**src/rtl/dmem_pkg.sv**
```systemverilog
// dmem_pkg
// Shared definitions for the data-memory arbiter slice: geometry of the
// byte-wide data memory, doubleword beat count and the sequencer state
// encoding used by dmem_arbiter.
package dmem_pkg;

    localparam int ADDR_W    = 13;
    localparam int BEATS     = 8;
    localparam int DATA_W    = 8 * BEATS;
    localparam int MEM_BYTES = 8192;
    localparam int CNT_W     = $clog2(BEATS);

    typedef enum logic [1:0] {
        ST_IDLE  = 2'd0,
        ST_BEAT  = 2'd1,
        ST_DRAIN = 2'd2,
        ST_ACK   = 2'd3
    } state_t;

endpackage

```
**src/rtl/dmem_arbiter_if.sv**
```systemverilog
// dmem_arbiter_if
// Requester-side bundle of the data-memory arbiter: two doubleword request
// ports (port 0 = memory-access stage, port 1 = loader/debug).
//   master : requester view (drives req/we/addr/wdata, receives ack/rdata)
//   slave  : arbiter view
interface dmem_arbiter_if;
    import dmem_pkg::*;

    logic              req0;
    logic              we0;
    logic [ADDR_W-1:0] addr0;
    logic [DATA_W-1:0] wdata0;
    logic              ack0;
    logic [DATA_W-1:0] rdata0;

    logic              req1;
    logic              we1;
    logic [ADDR_W-1:0] addr1;
    logic [DATA_W-1:0] wdata1;
    logic              ack1;
    logic [DATA_W-1:0] rdata1;

    modport master (
        output req0, we0, addr0, wdata0,
        output req1, we1, addr1, wdata1,
        input  ack0, rdata0, ack1, rdata1
    );

    modport slave (
        input  req0, we0, addr0, wdata0,
        input  req1, we1, addr1, wdata1,
        output ack0, rdata0, ack1, rdata1
    );

endinterface

```
**src/rtl/dmem_rr_arb.sv**
```systemverilog
// dmem_rr_arb
// Two-input round-robin grant. The grant is purely combinational from the
// current requests and the last-granted pointer; the pointer only moves when
// the owning sequencer reports a completed access.
//   clk, rst_n : clock, async active-low reset (pointer resets to port 1)
//   req0/req1  : live request lines
//   update     : pulse when an access completes
//   last_port  : port that completed, recorded on update
//   gnt_valid  : at least one requester present
//   gnt_port   : winning port
module dmem_rr_arb (
    input  logic clk,
    input  logic rst_n,
    input  logic req0,
    input  logic req1,
    input  logic update,
    input  logic last_port,
    output logic gnt_valid,
    output logic gnt_port
);

    logic last_q;

    // Pointer starts at 1 so port 0 wins the first contention after reset.
    always_ff @(posedge clk or negedge rst_n) begin
        if (!rst_n) begin
            last_q <= 1'b1;
        end else if (update) begin
            last_q <= last_port;
        end
    end

    // A lone requester always wins; under contention the port not granted last wins.
    always_comb begin
        gnt_valid = req0 | req1;
        gnt_port  = (req0 && req1) ? ~last_q : req1;
    end

endmodule

```
**src/rtl/dmem_arbiter.sv**
```systemverilog
// dmem_arbiter
// Shares the byte-wide data SRAM between two 64-bit requesters. Each granted
// doubleword is sequenced as eight little-endian byte beats; reads need an
// extra DRAIN cycle because the SRAM returns data one cycle after the strobe.
//   clk, rst_n  : clock, async active-low reset
//   bus         : requester ports (slave modport)
//   busy        : high in every non-IDLE state
//   mem_en/we   : SRAM strobe / write enable
//   mem_addr    : SRAM byte address (wraps modulo memory size)
//   mem_wdata   : SRAM write byte
//   mem_rdata   : SRAM read byte, valid the cycle after a read strobe
module dmem_arbiter
    import dmem_pkg::*;
(
    input  logic              clk,
    input  logic              rst_n,
    dmem_arbiter_if.slave     bus,
    output logic              busy,
    output logic              mem_en,
    output logic              mem_we,
    output logic [ADDR_W-1:0] mem_addr,
    output logic [7:0]        mem_wdata,
    input  logic [7:0]        mem_rdata
);

    state_t            state;
    state_t            next_state;
    logic [CNT_W-1:0]  cnt;
    logic              cur_port;
    logic              cur_we;
    logic [ADDR_W-1:0] cur_addr;
    logic [DATA_W-1:0] cur_wdata;
    logic [DATA_W-9:0] rbuf;
    logic              gnt_valid;
    logic              gnt_port;

    dmem_rr_arb u_arb (
        .clk       (clk),
        .rst_n     (rst_n),
        .req0      (bus.req0),
        .req1      (bus.req1),
        .update    (state == ST_ACK),
        .last_port (cur_port),
        .gnt_valid (gnt_valid),
        .gnt_port  (gnt_port)
    );

    // State register.
    always_ff @(posedge clk or negedge rst_n) begin
        if (!rst_n) begin
            state <= ST_IDLE;
        end else begin
            state <= next_state;
        end
    end

    // Next-state: writes finish after the last beat, reads drain one more cycle.
    always_comb begin
        next_state = state;
        case (state)
            ST_IDLE:  if (gnt_valid) next_state = ST_BEAT;
            ST_BEAT:  if (cnt == CNT_W'(BEATS - 1)) next_state = cur_we ? ST_ACK : ST_DRAIN;
            ST_DRAIN: next_state = ST_ACK;
            ST_ACK:   next_state = ST_IDLE;
            default:  next_state = ST_IDLE;
        endcase
    end

    // Outputs decoded from state so reset forces them all low immediately.
    always_comb begin
        busy      = 1'b0;
        mem_en    = 1'b0;
        mem_we    = 1'b0;
        mem_addr  = '0;
        mem_wdata = '0;
        bus.ack0  = 1'b0;
        bus.ack1  = 1'b0;
        case (state)
            ST_BEAT: begin
                busy      = 1'b1;
                mem_en    = 1'b1;
                mem_we    = cur_we;
                mem_addr  = cur_addr + ADDR_W'(cnt);
                mem_wdata = cur_wdata[{cnt, 3'b000} +: 8];
            end
            ST_DRAIN: begin
                busy = 1'b1;
            end
            ST_ACK: begin
                busy     = 1'b1;
                bus.ack0 = ~cur_port;
                bus.ack1 = cur_port;
            end
            default: begin
                busy = 1'b0;
            end
        endcase
    end

    // Request latch, beat counter and read assembly. Byte cnt-1 arrives during
    // beat cnt; byte 7 arrives in DRAIN, where the full doubleword is written to
    // the port's rdata so it is already valid in the ack cycle.
    always_ff @(posedge clk or negedge rst_n) begin
        if (!rst_n) begin
            cnt        <= '0;
            cur_port   <= 1'b0;
            cur_we     <= 1'b0;
            cur_addr   <= '0;
            cur_wdata  <= '0;
            rbuf       <= '0;
            bus.rdata0 <= '0;
            bus.rdata1 <= '0;
        end else begin
            case (state)
                ST_IDLE: begin
                    cnt <= '0;
                    if (gnt_valid) begin
                        cur_port  <= gnt_port;
                        cur_we    <= gnt_port ? bus.we1    : bus.we0;
                        cur_addr  <= gnt_port ? bus.addr1  : bus.addr0;
                        cur_wdata <= gnt_port ? bus.wdata1 : bus.wdata0;
                    end
                end
                ST_BEAT: begin
                    cnt <= cnt + CNT_W'(1);
                    if (!cur_we && cnt != '0) begin
                        rbuf[{cnt - CNT_W'(1), 3'b000} +: 8] <= mem_rdata;
                    end
                end
                ST_DRAIN: begin
                    if (cur_port) begin
                        bus.rdata1 <= {mem_rdata, rbuf};
                    end else begin
                        bus.rdata0 <= {mem_rdata, rbuf};
                    end
                end
                default: begin
                    cnt <= '0;
                end
            endcase
        end
    end

endmodule

```
**src/flat_wrapper.sv**
```systemverilog
// flat-port wrapper written by rule: the top's interface ports become plain ports
module dmem_arbiter_flat import dmem_pkg::*;
  (clk, rst_n, busy, mem_en, mem_we, mem_addr, mem_wdata, mem_rdata, bus_req0, bus_we0, bus_addr0, bus_wdata0, bus_req1, bus_we1, bus_addr1, bus_wdata1, bus_ack0, bus_rdata0, bus_ack1, bus_rdata1);
  dmem_arbiter_if bus_i ();
  input  logic clk;
  input  logic rst_n;
  output logic busy;
  output logic mem_en;
  output logic mem_we;
  output logic [ADDR_W-1:0] mem_addr;
  output logic [7:0] mem_wdata;
  input  logic [7:0] mem_rdata;
  input wire logic [$bits(bus_i.req0)-1:0] bus_req0;
  input wire logic [$bits(bus_i.we0)-1:0] bus_we0;
  input wire logic [$bits(bus_i.addr0)-1:0] bus_addr0;
  input wire logic [$bits(bus_i.wdata0)-1:0] bus_wdata0;
  input wire logic [$bits(bus_i.req1)-1:0] bus_req1;
  input wire logic [$bits(bus_i.we1)-1:0] bus_we1;
  input wire logic [$bits(bus_i.addr1)-1:0] bus_addr1;
  input wire logic [$bits(bus_i.wdata1)-1:0] bus_wdata1;
  output wire logic [$bits(bus_i.ack0)-1:0] bus_ack0;
  output wire logic [$bits(bus_i.rdata0)-1:0] bus_rdata0;
  output wire logic [$bits(bus_i.ack1)-1:0] bus_ack1;
  output wire logic [$bits(bus_i.rdata1)-1:0] bus_rdata1;
  assign bus_i.req0 = bus_req0;
  assign bus_i.we0 = bus_we0;
  assign bus_i.addr0 = bus_addr0;
  assign bus_i.wdata0 = bus_wdata0;
  assign bus_i.req1 = bus_req1;
  assign bus_i.we1 = bus_we1;
  assign bus_i.addr1 = bus_addr1;
  assign bus_i.wdata1 = bus_wdata1;
  assign bus_ack0 = bus_i.ack0;
  assign bus_rdata0 = bus_i.rdata0;
  assign bus_ack1 = bus_i.ack1;
  assign bus_rdata1 = bus_i.rdata1;
  dmem_arbiter u_core (.clk(clk), .rst_n(rst_n), .bus(bus_i), .busy(busy), .mem_en(mem_en), .mem_we(mem_we), .mem_addr(mem_addr), .mem_wdata(mem_wdata), .mem_rdata(mem_rdata));
endmodule
```
**config.mk**
```make
export PLATFORM = ihp-sg13g2
export DESIGN_NAME = dmem_arbiter_flat
export DESIGN_NICKNAME = d
export VERILOG_FILES = /design/src/rtl/dmem_pkg.sv /design/src/rtl/dmem_arbiter_if.sv /design/src/rtl/dmem_rr_arb.sv /design/src/rtl/dmem_arbiter.sv /design/src/flat_wrapper.sv
export SDC_FILE = /design/constraint.sdc
export NUM_CORES = 1
export LEC_CHECK = 0
export BUFFER_PORTS_ARGS = -buffer_cell sg13g2_buf_2
export CAP_MARGIN = 40
export CORE_MARGIN = 18
export CORE_UTILIZATION = 49
export CTS_CLUSTER_DIAMETER = 30
export DETAILED_ROUTE_END_ITERATION = 16
export PLACE_DENSITY_LB_ADDON = 0.12
export SLEW_MARGIN = 0
export SYNTH_ARGS = -nofsm -noshare
export SYNTH_HDL_FRONTEND = slang
export SYNTH_SLANG_ARGS = --single-unit
```
**constraint.sdc**
```tcl
create_clock -name clk -period 1.1 [get_ports clk]
set_input_delay 0.22 -clock clk [delete_from_list [all_inputs] [get_ports clk]]
set_output_delay 0.22 -clock clk [all_outputs]
set_load 0.005 [all_outputs]
```
==> metrics, run 1 <==
DRC viols=0; VDD IR max=around 0.021 V; Detail Route Antenna Nets=0; Post-synth top cells=mux2_1 (340), dfrbpq_1 (269), buf_2 (32), buf_1 (21), nand2_1 (21); synthesis warning total=1; GP Congestion=about 0.6; mean post-synth cell area=between 20 and 30 um^2; min Tclk post-route=~1.6 ns; fin crit share=142%; Setup Slack @ Placement=-0.225 ns; crit end category=output pin; CP Data Required Time=a little under 0.9 ns; Area Overhead vs Synth=47.1%; Tap Cells=0; WL/cell=33.8 um; die area=61300 um^2; Setup WS post-layout=-0.466 ns; Via density=just under 6; die width=~250 um; CTS tree=built; Seq/Total Area, Yosys=60.1%; fmax=0.638 GHz; Starting Density=between 40% and 50%; Filler Cell Count=~1700; Hold Path Class=in -> reg; Mapped Cells=around 830; maximum clock insertion buffer count=3; slew of the pin with the lowest slew margin=about 0.22 ns; pins over their fanout limit=1; clk_skew=approximately 0.014 ns; status=complete, but fails checks; area leader, netlist=dfrbpq_1; top-level port count=322; total global-route track usage=between 10 and 15%; Port-buffer cells=~320; via count=approximately 8300; final setup fails=between 100 and 150; Area after DPL=26600 um^2; Slew Limit Fails=0; Inserted Clock Buffers=80; CP arrival=1.35 ns; pin count of the biggest net entering global routing=17; Die Y=about 250 um; initial antenna violation count=0; Worst-path clk slew=approximately 0.02 ns; P per Cell Area=around 1600 nW/um^2; Post-Route WL=between 40000 and 50000 um; H-tree depth=4; Final Hold Vio Count=0; Core Region=roughly 44000 um^2; first-pass GRT wire length=71200 um; antenna cell count=0; Synth Register Bits=269; layout cell share with drive strength beyond 1=between 40% and 50%; Crit Path Max Fanout=3; Clock Latency Late Sink=0.39 ns; Post-Synthesis Cell Area=between 20000 and 25000 um^2; cell with the most instances after synthesis=mux2_1; vias in the first global route=roughly 9400; # nets final=1558; TritonCTS Sinks=about 270; RSZ-0062 raised after global routing=true; root cell of the clock tree=buf_8; syn_nets=between 900 and 1000; final instance area=32300 um^2; DRT iter0 DRCs=between 300 and 400; Slew headroom=roughly 90%; failing checks=fanout limit, setup timing; Startpoint Class=register; row cnt=55; Cell variety after synth=33; maxcap violations=0; 1st-pass router iterations=4; GRT overflow=0; Synth area leaders=dfrbpq_1 (60%), mux2_1 (28%), mux4_1 (2.8%); share of Yosys cell area claimed by the top area cell type=between 60% and 70%; Fin Setup TNS=-13.63 ns; critical path class=reg -> out; Leakage=1110 nW; Post-synth top flop=dfrbpq_1; hpwl dp=around 36000 um
flip-flops by register name (all words and copies together), names as in the netlist:
register,cells
u_core.rbuf,56
u_core.bus.rdata0,64
u_core.cur_wdata,64
u_core.u_arb.last_q,1
u_core.state,2
u_core.cur_we,1
u_core.cur_port,1
u_core.bus.rdata1,64
u_core.cnt,3
u_core.cur_addr,13
through the flow:
step                      instances  utilization, %  total power (W)  hold WS [ns]
after CTS                      1417            72.2           0.0497        0.0125
after floorplan                 831               -           0.0270         0.268
after global placement         1274            60.5           0.0321         0.298
after global routing           1431            73.5           0.0520        0.0227
after detailed placement       1276            60.6           0.0323         0.307
final                          1431            73.5           0.0501        0.0595
worst max-delay path: stages, from the launching register on:
cell      delay (ns)
dfrbpq_1        0.18
nand4_1         0.12
buf_4           0.11
buf_1           0.08
nor4_2          0.18
a21oi_2         0.10
nand2b_1        0.10
buf_2           0.09
logic make-up after synthesis:
family,synth area share [%]
mux,31.0
flops,60.1
simple gates,3.56
buf+inv,3.39
compound gates,1.68
xor+xnor,0.331
layout by cell type, fill, tap and decap left out, types with 2 or more instances in the layout:
| cell type | netlist | layout |
|---|---|---|
| dfrbpq_2 | 0 | 8 |
| a21oi_2 | 0 | 13 |
| nor2_1 | 14 | 6 |
| nand3b_1 | 3 | 3 |
| mux2_1 | 340 | 340 |
| and2_1 | 2 | 2 |
| dfrbpq_1 | 269 | 261 |
| a21oi_1 | 20 | 7 |
| nand2_1 | 21 | 7 |
| nand3_1 | 9 | 9 |
| or2_1 | 5 | 5 |
| o21ai_1 | 18 | 18 |
| inv_4 | 0 | 8 |
| nand2_2 | 0 | 14 |
| buf_2 | 32 | 368 |
| nor2b_1 | 2 | 2 |
| inv_1 | 7 | 18 |
| nor2_2 | 0 | 8 |
| buf_16 | 0 | 105 |
| inv_2 | 0 | 6 |
| nand2b_1 | 14 | 13 |
| or3_2 | 2 | 2 |
| nor4_2 | 1 | 2 |
| xnor2_1 | 4 | 4 |
| buf_8 | 5 | 76 |
| or3_1 | 4 | 4 |
| buf_4 | 10 | 10 |
| buf_1 | 21 | 81 |
| dlygate4sd3_1 | 0 | 2 |
| mux4_1 | 16 | 16 |
layer usage:
| metal | wire length (um) | global-route usage [%] | up-vias | part of all wire, % |
|---|---|---|---|---|
| Metal5 | 11 | 0 | - | 0.023 |
| Metal4 | 620 | 0.284 | 4 | 1.3 |
| Metal3 | 22300 | 17.0 | 81 | 46 |
| Metal2 | 25400 | 24.1 | 3840 | 53 |
| Metal1 | - | - | 4388 | - |
path summary, 6_finish.rpt:
check	from	end	slack, ns	cells after the start
min in group asynchronous	rst_n	u_core.cur_wdata[1]	0.09	1
worst max register to register	u_core.state[1]	u_core.rbuf[5]	-0.16	9
worst max-delay path	u_core.cur_addr[7]	mem_addr[12]	-0.47	7
worst min-delay path	mem_rdata[7]	u_core.bus.rdata0[63]	0.06	2
max in group asynchronous	rst_n	u_core.rbuf[30]	0.46	5
worst min register to register	u_core.bus.rdata0[33]	u_core.bus.rdata0[33]	0.31	1
report_power, final:
part	total, W	switching [W]	internal (W)
clock	0.0162	0.00418	0.0120
combinational	0.0121	0.00433	0.00776
sequential	0.0218	0.00203	0.0198
total	0.0501	0.0105	0.0395
final cells by class:
class,instances,area (um^2),share of cell area [%]
Clock buffer,97,4120,12.8
Sequential cell,269,13200,40.9
Timing Repair Buffer,545,6540,20.3
Inverter,7,50.8,0.157
Clock inverter,26,196,0.607
Multi-Input combinational cell,487,8190,25.4
repair_timing:
| item | in CTS | in global routing |
|---|---|---|
| hold buffers | 2 | 0 |
| setup endpoints to repair | 63 | 134 |
| hold endpoints to repair | 2 | 0 |
| pin swaps | 16 | 34 |
| resized for setup | 88 | 73 |
| setup buffers | 16 | 19 |
Note: power is estimated with default switching activity, not from simulation.
==> inputs of run 2 (changes only) <==
--- a/config.mk
+++ b/config.mk
@@ -12,6 +12,7 @@
 export CTS_CLUSTER_DIAMETER = 30
 export DETAILED_ROUTE_END_ITERATION = 16
 export PLACE_DENSITY_LB_ADDON = 0.12
+export RECOVER_POWER = 25
 export SLEW_MARGIN = 0
 export SYNTH_ARGS = -nofsm -noshare
 export SYNTH_HDL_FRONTEND = slang
==> metrics, run 2 (synthesis gave the netlist of run 1 again) <==
Reg area=13200 um^2; CTS tree=built; # nets final=roughly 1600; Placed Instances=1276; worst r2r src=u_core.state[1]; hpwl dp=between 30000 and 40000 um; Reg2Reg Depth=9; Startpoint Class=register; Crit Path Max Fanout=3; sw power=about 0.011 W; min-delay src=mem_rdata[7]; CP Data Required Time=about 0.88 ns; most frequent cells in the layout=buf_2 (359), mux2_1 (340), dfrbpq_1 (261); Inserted Clock Buffers=80; total global-route track usage=between 10% and 20%; Slew headroom=90.5%; r2r setup slk=-0.16 ns; Fin Hold WS=roughly 0.058 ns; Hold Path Sink=u_core.bus.rdata0[63]; die width=about 250 um; Port-buffer cells=321; min Tclk post-route=about 1.6 ns; Setup WS post-layout=-0.470 ns; GP Congestion=~0.6; Detail Route Antenna Nets=0; commonest non-fill, non-tap cell in the layout=buf_2; VDD IR max=0.0213 V; Worst R2R End=u_core.rbuf[5]; Clk network pwr share=32.4%; post-layout util=73.1%; Cell Count, Final, Fillers Out=between 1000 and 1500; die area=roughly 61000 um^2; Worst-path clk slew=0.02 ns; fmax=0.637 GHz; Starting Density=about 50%; Clock Latency Late Sink=between 0.3 and 0.4 ns; Hold Path Class=in -> reg; 1st-pass router iterations=4; Final Hold Vio Count=0; top-level port count=around 320; Die Y=about 250 um; maxcap violations=0; Leakage=roughly 1100 nW; TritonCTS Sinks=269; via count=between 8000 and 9000; Regs by FF count=u_core.bus.rdata0 (64), u_core.bus.rdata1 (64), u_core.cur_wdata (64); H-tree depth=4; maximum clock insertion buffer count=3; final setup fails=between 90 and 100; initial antenna violation count=0; P_int=just under 0.04 W; vias in the first global route=9392; pins over their fanout limit=1; row cnt=55; Setup Slack @ Placement=-0.225 ns; Filler Cell Count=between 1500 and 2000; fin crit share=143%; area of the multi-input gates=slightly above 8000 um^2; Tap Cells=0; Core Region=~44000 um^2; Comb pwr share=roughly a quarter; status=complete, but fails checks; P per Cell Area=1560 nW/um^2; Seq pwr share=between 40% and 50%; WL/cell=~34 um; root cell of the clock tree=buf_8; Area after DPL=between 20000 and 30000 um^2; antenna cell count=0; pin count of the biggest net entering global routing=17; failing checks=fanout limit, setup timing; clk_skew=roughly 0.014 ns; slew of the pin with the lowest slew margin=approximately 0.24 ns; Net Sw Frac=21.1%; RSZ-0062 raised after global routing=true; DRT iter0 DRCs=between 300 and 400; cell depth of the worst hold path=2; final instance area=approximately 32000 um^2; first-pass GRT wire length=roughly 71000 um; Post-Route WL=~48000 um; GRT overflow=0; crit end category=output pin; Via density=about 5.8; CP arrival=approximately 1.4 ns; DRC viols=0; layout cell share with drive strength beyond 1=between 40 and 50%; Area Overhead vs Synth=46.2%; Slew Limit Fails=0; critical path class=reg -> out
-- run 2: cell count changes in the layout (fill, tap and decap cells not counted) --
cell,previous run,this run
buf_8,76,68
buf_16,105,104
buf_2,368,359
buf_1,81,101
buf_4,10,8
-- run 2: worst max-delay path by stage --
stage | startpoint | to | depth (start not counted)
finish | u_core.cur_addr[7] | mem_addr[12] | 7
global route | u_core.cnt[1] | mem_addr[10] | 8
CTS | u_core.cur_addr[7] | mem_addr[9] | 6
detailed placement | bus_req0 | u_core.cur_addr[3] | 9
global placement | u_core.cnt[1] | mem_wdata[3] | 6
floorplan | u_core.cur_addr[5] | mem_addr[11] | 5
-- run 2: routing by layer --
layer / GRT usage (%) / routed length (um) / up-vias
Metal5: 0 / 7 / -
Metal4: 0.284 / 705 / 2
Metal3: 17.0 / 22400 / 76
Metal2: 24.1 / 25200 / 3889
Metal1: - / - / 4393
-- run 2: through the flow --
stage                     total power (W)  setup TNS [ns]
after floorplan                    0.0270               0
after CTS                          0.0497           -9.17
after global routing               0.0519          -20.19
after detailed placement           0.0323           -5.78
final                              0.0501          -13.59
after global placement             0.0321           -3.40
-- run 2: timing repair --
item                                    in CTS  in global routing
hold endpoints to repair                     2                  0
hold buffers                                 2                  0
endpoints found under the setup margin      63                134
pin swaps                                   16                 34
gates resized for setup                     88                 73
setup buffers                               16                 19
-- run 2: final cells by class --
type	instances	share of cell area, %
Inverter	7	0.158
Sequential cell	269	41.1
Multi-Input combinational cell	487	25.5
Clock buffer	97	12.8
Timing Repair Buffer	545	19.8
Clock inverter	26	0.611
-- run 2: power groups by stage --
stage / Combinational (W) / Sequential (W) / Clock (W)
finish: 0.0121 / 0.0218 / 0.0162
global route: 0.0130 / 0.0222 / 0.0167
CTS: 0.0116 / 0.0218 / 0.0163
detailed placement: 0.0104 / 0.0218 / 0
global placement: 0.0103 / 0.0218 / 0
floorplan: 0.00593 / 0.0211 / 0
-- run 2: critical path, stage by stage, from the launching register on --
cell and delay, ns:
dfrbpq_1 0.18, nand4_1 0.12, buf_4 0.11, buf_1 0.08, nor4_2 0.18, a21oi_2 0.10
nand2b_1 0.10, buf_2 0.09
==> inputs of run 3 (changes only) <==
--- a/config.mk
+++ b/config.mk
@@ -5,10 +5,11 @@
 export SDC_FILE = /design/constraint.sdc
 export NUM_CORES = 1
 export LEC_CHECK = 0
+export ABC_AREA = 1
 export BUFFER_PORTS_ARGS = -buffer_cell sg13g2_buf_2
 export CAP_MARGIN = 40
 export CORE_MARGIN = 18
-export CORE_UTILIZATION = 49
+export CORE_UTILIZATION = 30
 export CTS_CLUSTER_DIAMETER = 30
 export DETAILED_ROUTE_END_ITERATION = 16
 export PLACE_DENSITY_LB_ADDON = 0.12
==> metrics, run 3 <==
status=complete, but fails checks; failing checks=fanout limit, setup timing; Via density=5.43; hpwl dp=46700 um; Starting Density=between 30% and 40%; P_int=0.0412 W; # nets final=2205; Tap Cells=0; vias in the first global route=12300; sw power=approximately 0.013 W; Fin Hold WS=0.0278 ns; Worst-path clk slew=around 0.020 ns; first-pass GRT wire length=88800 um; Post-Route WL=a little over 60000 um; root cell of the clock tree=buf_8; Final Hold Vio Count=0; simple-gate portion of the synthesized area=between 10% and 20%; Slew headroom=90.0%; worst-path cell chain=nand2_2, o21ai_1, nand2_2, nand2_2, nand3_1, nor3_2, nand3_1, nor3_2, nand3_1, nand2_2, nor2b_2, buf_2; mean post-synth cell area=between 15 and 20 um^2; H-tree depth=4; Area Overhead vs Synth=67.0%; worst r2r src=u_core.state[0]; critical path class=reg -> out; CTS tree=built; Seq/Total Area, Yosys=62.2%; XOR/XNOR Fraction of Synth Area=less than 1%; most frequent cells in the layout=buf_2 (378), nand2_1 (273), dfrbpq_1 (265); layout cell share with drive strength beyond 1=between 30% and 40%; TritonCTS Sinks=about 270; post-layout util=50.4%; Setup WS post-layout=-0.806 ns; area leader, netlist=dfrbpq_1; slew of the pin with the lowest slew margin=0.251 ns; top-level port count=322; DRC viols=0; CP Data Required Time=~0.88 ns; Regs by FF count=u_core.bus.rdata0 (64), u_core.bus.rdata1 (64), u_core.cur_wdata (64); share of Yosys cell area claimed by the top area cell type=62.2%; pin count of the biggest net entering global routing=17; VDD IR max=between 0.02 and 0.03 V; P per Cell Area=approximately 1500 nW/um^2; syn_nets=between 1000 and 1500; min-delay src=bus_wdata0[3]; Filler Cell Count=between 3000 and 4000; RSZ-0062 raised after global routing=true; row cnt=70; Net Sw Frac=roughly a quarter; crit end category=output pin; Mapped Cells=around 1300; Core Region=between 70000 and 80000 um^2; via count=between 10000 and 15000; Placed Instances=between 1500 and 2000; synthesis warning total=1; Clk network pwr share=between 30% and 40%; cell with the most instances after synthesis=nand2_1; Synth area leaders=dfrbpq_1 (62%), nand2_1 (9.6%), o21ai_1 (8.2%); maxcap violations=0; Cell Count, Final, Fillers Out=approximately 2100; CP arrival=roughly 1.7 ns; Area after DPL=~27000 um^2; antenna cell count=0; Post-Synthesis Cell Area=21200 um^2; Port-buffer cells=321; Cell variety after synth=20; Largest stage delay, worst path=0.18 ns; fmax=0.525 GHz; Synth Register Bits=roughly 270; combinational family with the most area after synthesis=compound AO/OA/AOI/OAI gates; initial antenna violation count=0; commonest non-fill, non-tap cell in the layout=buf_2; most frequent CP cell=nand2_2; final instance area=between 30000 and 40000 um^2; fin crit share=173%; GP Congestion=0.586; WL/cell=around 29 um; Comb pwr share=a little over a fifth; total power=approximately 0.054 W; die width=between 300 and 400 um; Hold Path Class=in -> reg; Die Y=approximately 300 um; pins over their fanout limit=1; Post-synth top cells=nand2_1 (279), dfrbpq_1 (269), o21ai_1 (192), inv_1 (160), a22oi_1 (98); min Tclk post-route=between 1.5 and 2 ns; clk_skew=approximately 0.024 ns; Compound-Gate Fraction of Synth Area=between 10% and 20%; Inserted Clock Buffers=99; Detail Route Antenna Nets=0; mux contribution to synthesized area=0%; Crit Path Max Fanout=4; Seq pwr share=39.5%; Startpoint Class=register; GRT overflow=0; DRT iter0 DRCs=477; total global-route track usage=under 10%; Critical-path top delay cell=dfrbpq_1; 1st-pass router iterations=4; Clock Latency Late Sink=~0.42 ns; crit path from=u_core.cur_addr[0]; final setup fails=slightly below 100; Leakage=roughly 2500 nW; Post-synth top flop=dfrbpq_1; maximum clock insertion buffer count=3; Slew Limit Fails=0; die area=a little over 90000 um^2
-- run 3: cell types whose count changed in the layout (fill, tap and decap cells not counted), sizes merged, moves of 16 or more --
cell / change
mux2: -341
nand2: +263
inv: +174
o21ai: +174
buf: +131
dlygate4sd3: +122
a22oi: +97
a21oi: +69
mux4: -16
-- run 3: worst max-delay path, delay by kind of cell (launching register included) --
kind	cells	cell delay, ns
buf+inv	1	0.07
simple gates	10	0.89
flops	1	0.18
compound gates	1	0.14
-- run 3: area by class of cell --
| type | count | area, um^2 | share of cell area (%) |
|---|---|---|---|
| clock buffers | 127 | 5460 | 15.4 |
| inverters | 160 | 884 | 2.50 |
| flip-flops and latches | 269 | 13200 | 37.3 |
| repair buffers | 768 | 8900 | 25.1 |
| multi-input cells | 739 | 6660 | 18.8 |
| clock inverters | 47 | 312 | 0.882 |
-- run 3: cell families (layout without fill, tap and decap cells) --
logic type,count (synthesis),after routing
AOI/OAI and AO/OA,394,394
and+or+nand+nor,344,344
buffers and inverters,249,1102
xor gates and xnor gates,1,1
DFF,269,269
-- run 3: final timing paths --
| kind | to | cells past startpoint | slack [ns] |
|---|---|---|---|
| min in group asynchronous | u_core.cur_addr[5] | 2 | 0.30 |
| worst max-delay path | mem_addr[12] | 12 | -0.81 |
| max in group asynchronous | u_core.cur_addr[11] | 4 | 0.07 |
| worst max register to register | u_core.rbuf[36] | 12 | -0.22 |
| worst min-delay path | u_core.cur_wdata[3] | 3 | 0.03 |
| worst min register to register | u_core.bus.rdata1[14] | 2 | 0.28 |
-- run 3: through the flow --
stage | setup TNS (ns) | worst slack [ns]
after global routing | -30.71 | -0.988
after detailed placement | -17.46 | -0.419
after CTS | -20.88 | -0.858
after global placement | -17.08 | -0.375
after floorplan | -1.50 | -0.390
final | -21.72 | -0.806
-- run 3: timing repair --
item | 4_1_cts | 5_1_grt
setup buffers | 28 | 22
endpoints found under the hold margin | 75 | 31
hold buffers | 92 | 31
pin swaps | 6 | 24
resized for setup | 44 | 65
setup endpoints to repair | 90 | 131
-- run 3: power groups by stage --
stage	logic, W	registers [W]	clock network [W]
after floorplan	0.00477	0.0206	0
after global placement	0.0101	0.0214	0
after detailed placement	0.0102	0.0214	0
after CTS	0.0111	0.0214	0.0212
after global routing	0.0129	0.0218	0.0218
final	0.0115	0.0213	0.0211
-- run 3: metal layers --
| metal | global-route usage (%) | wire [um] | vias to the layer above |
|---|---|---|---|
| Metal5 | 0 | 0 | - |
| Metal4 | 0.0562 | 826 | 0 |
| Metal2 | 19.9 | 31800 | 5273 |
| Metal3 | 14.6 | 28500 | 117 |
| Metal1 | - | - | 6061 |
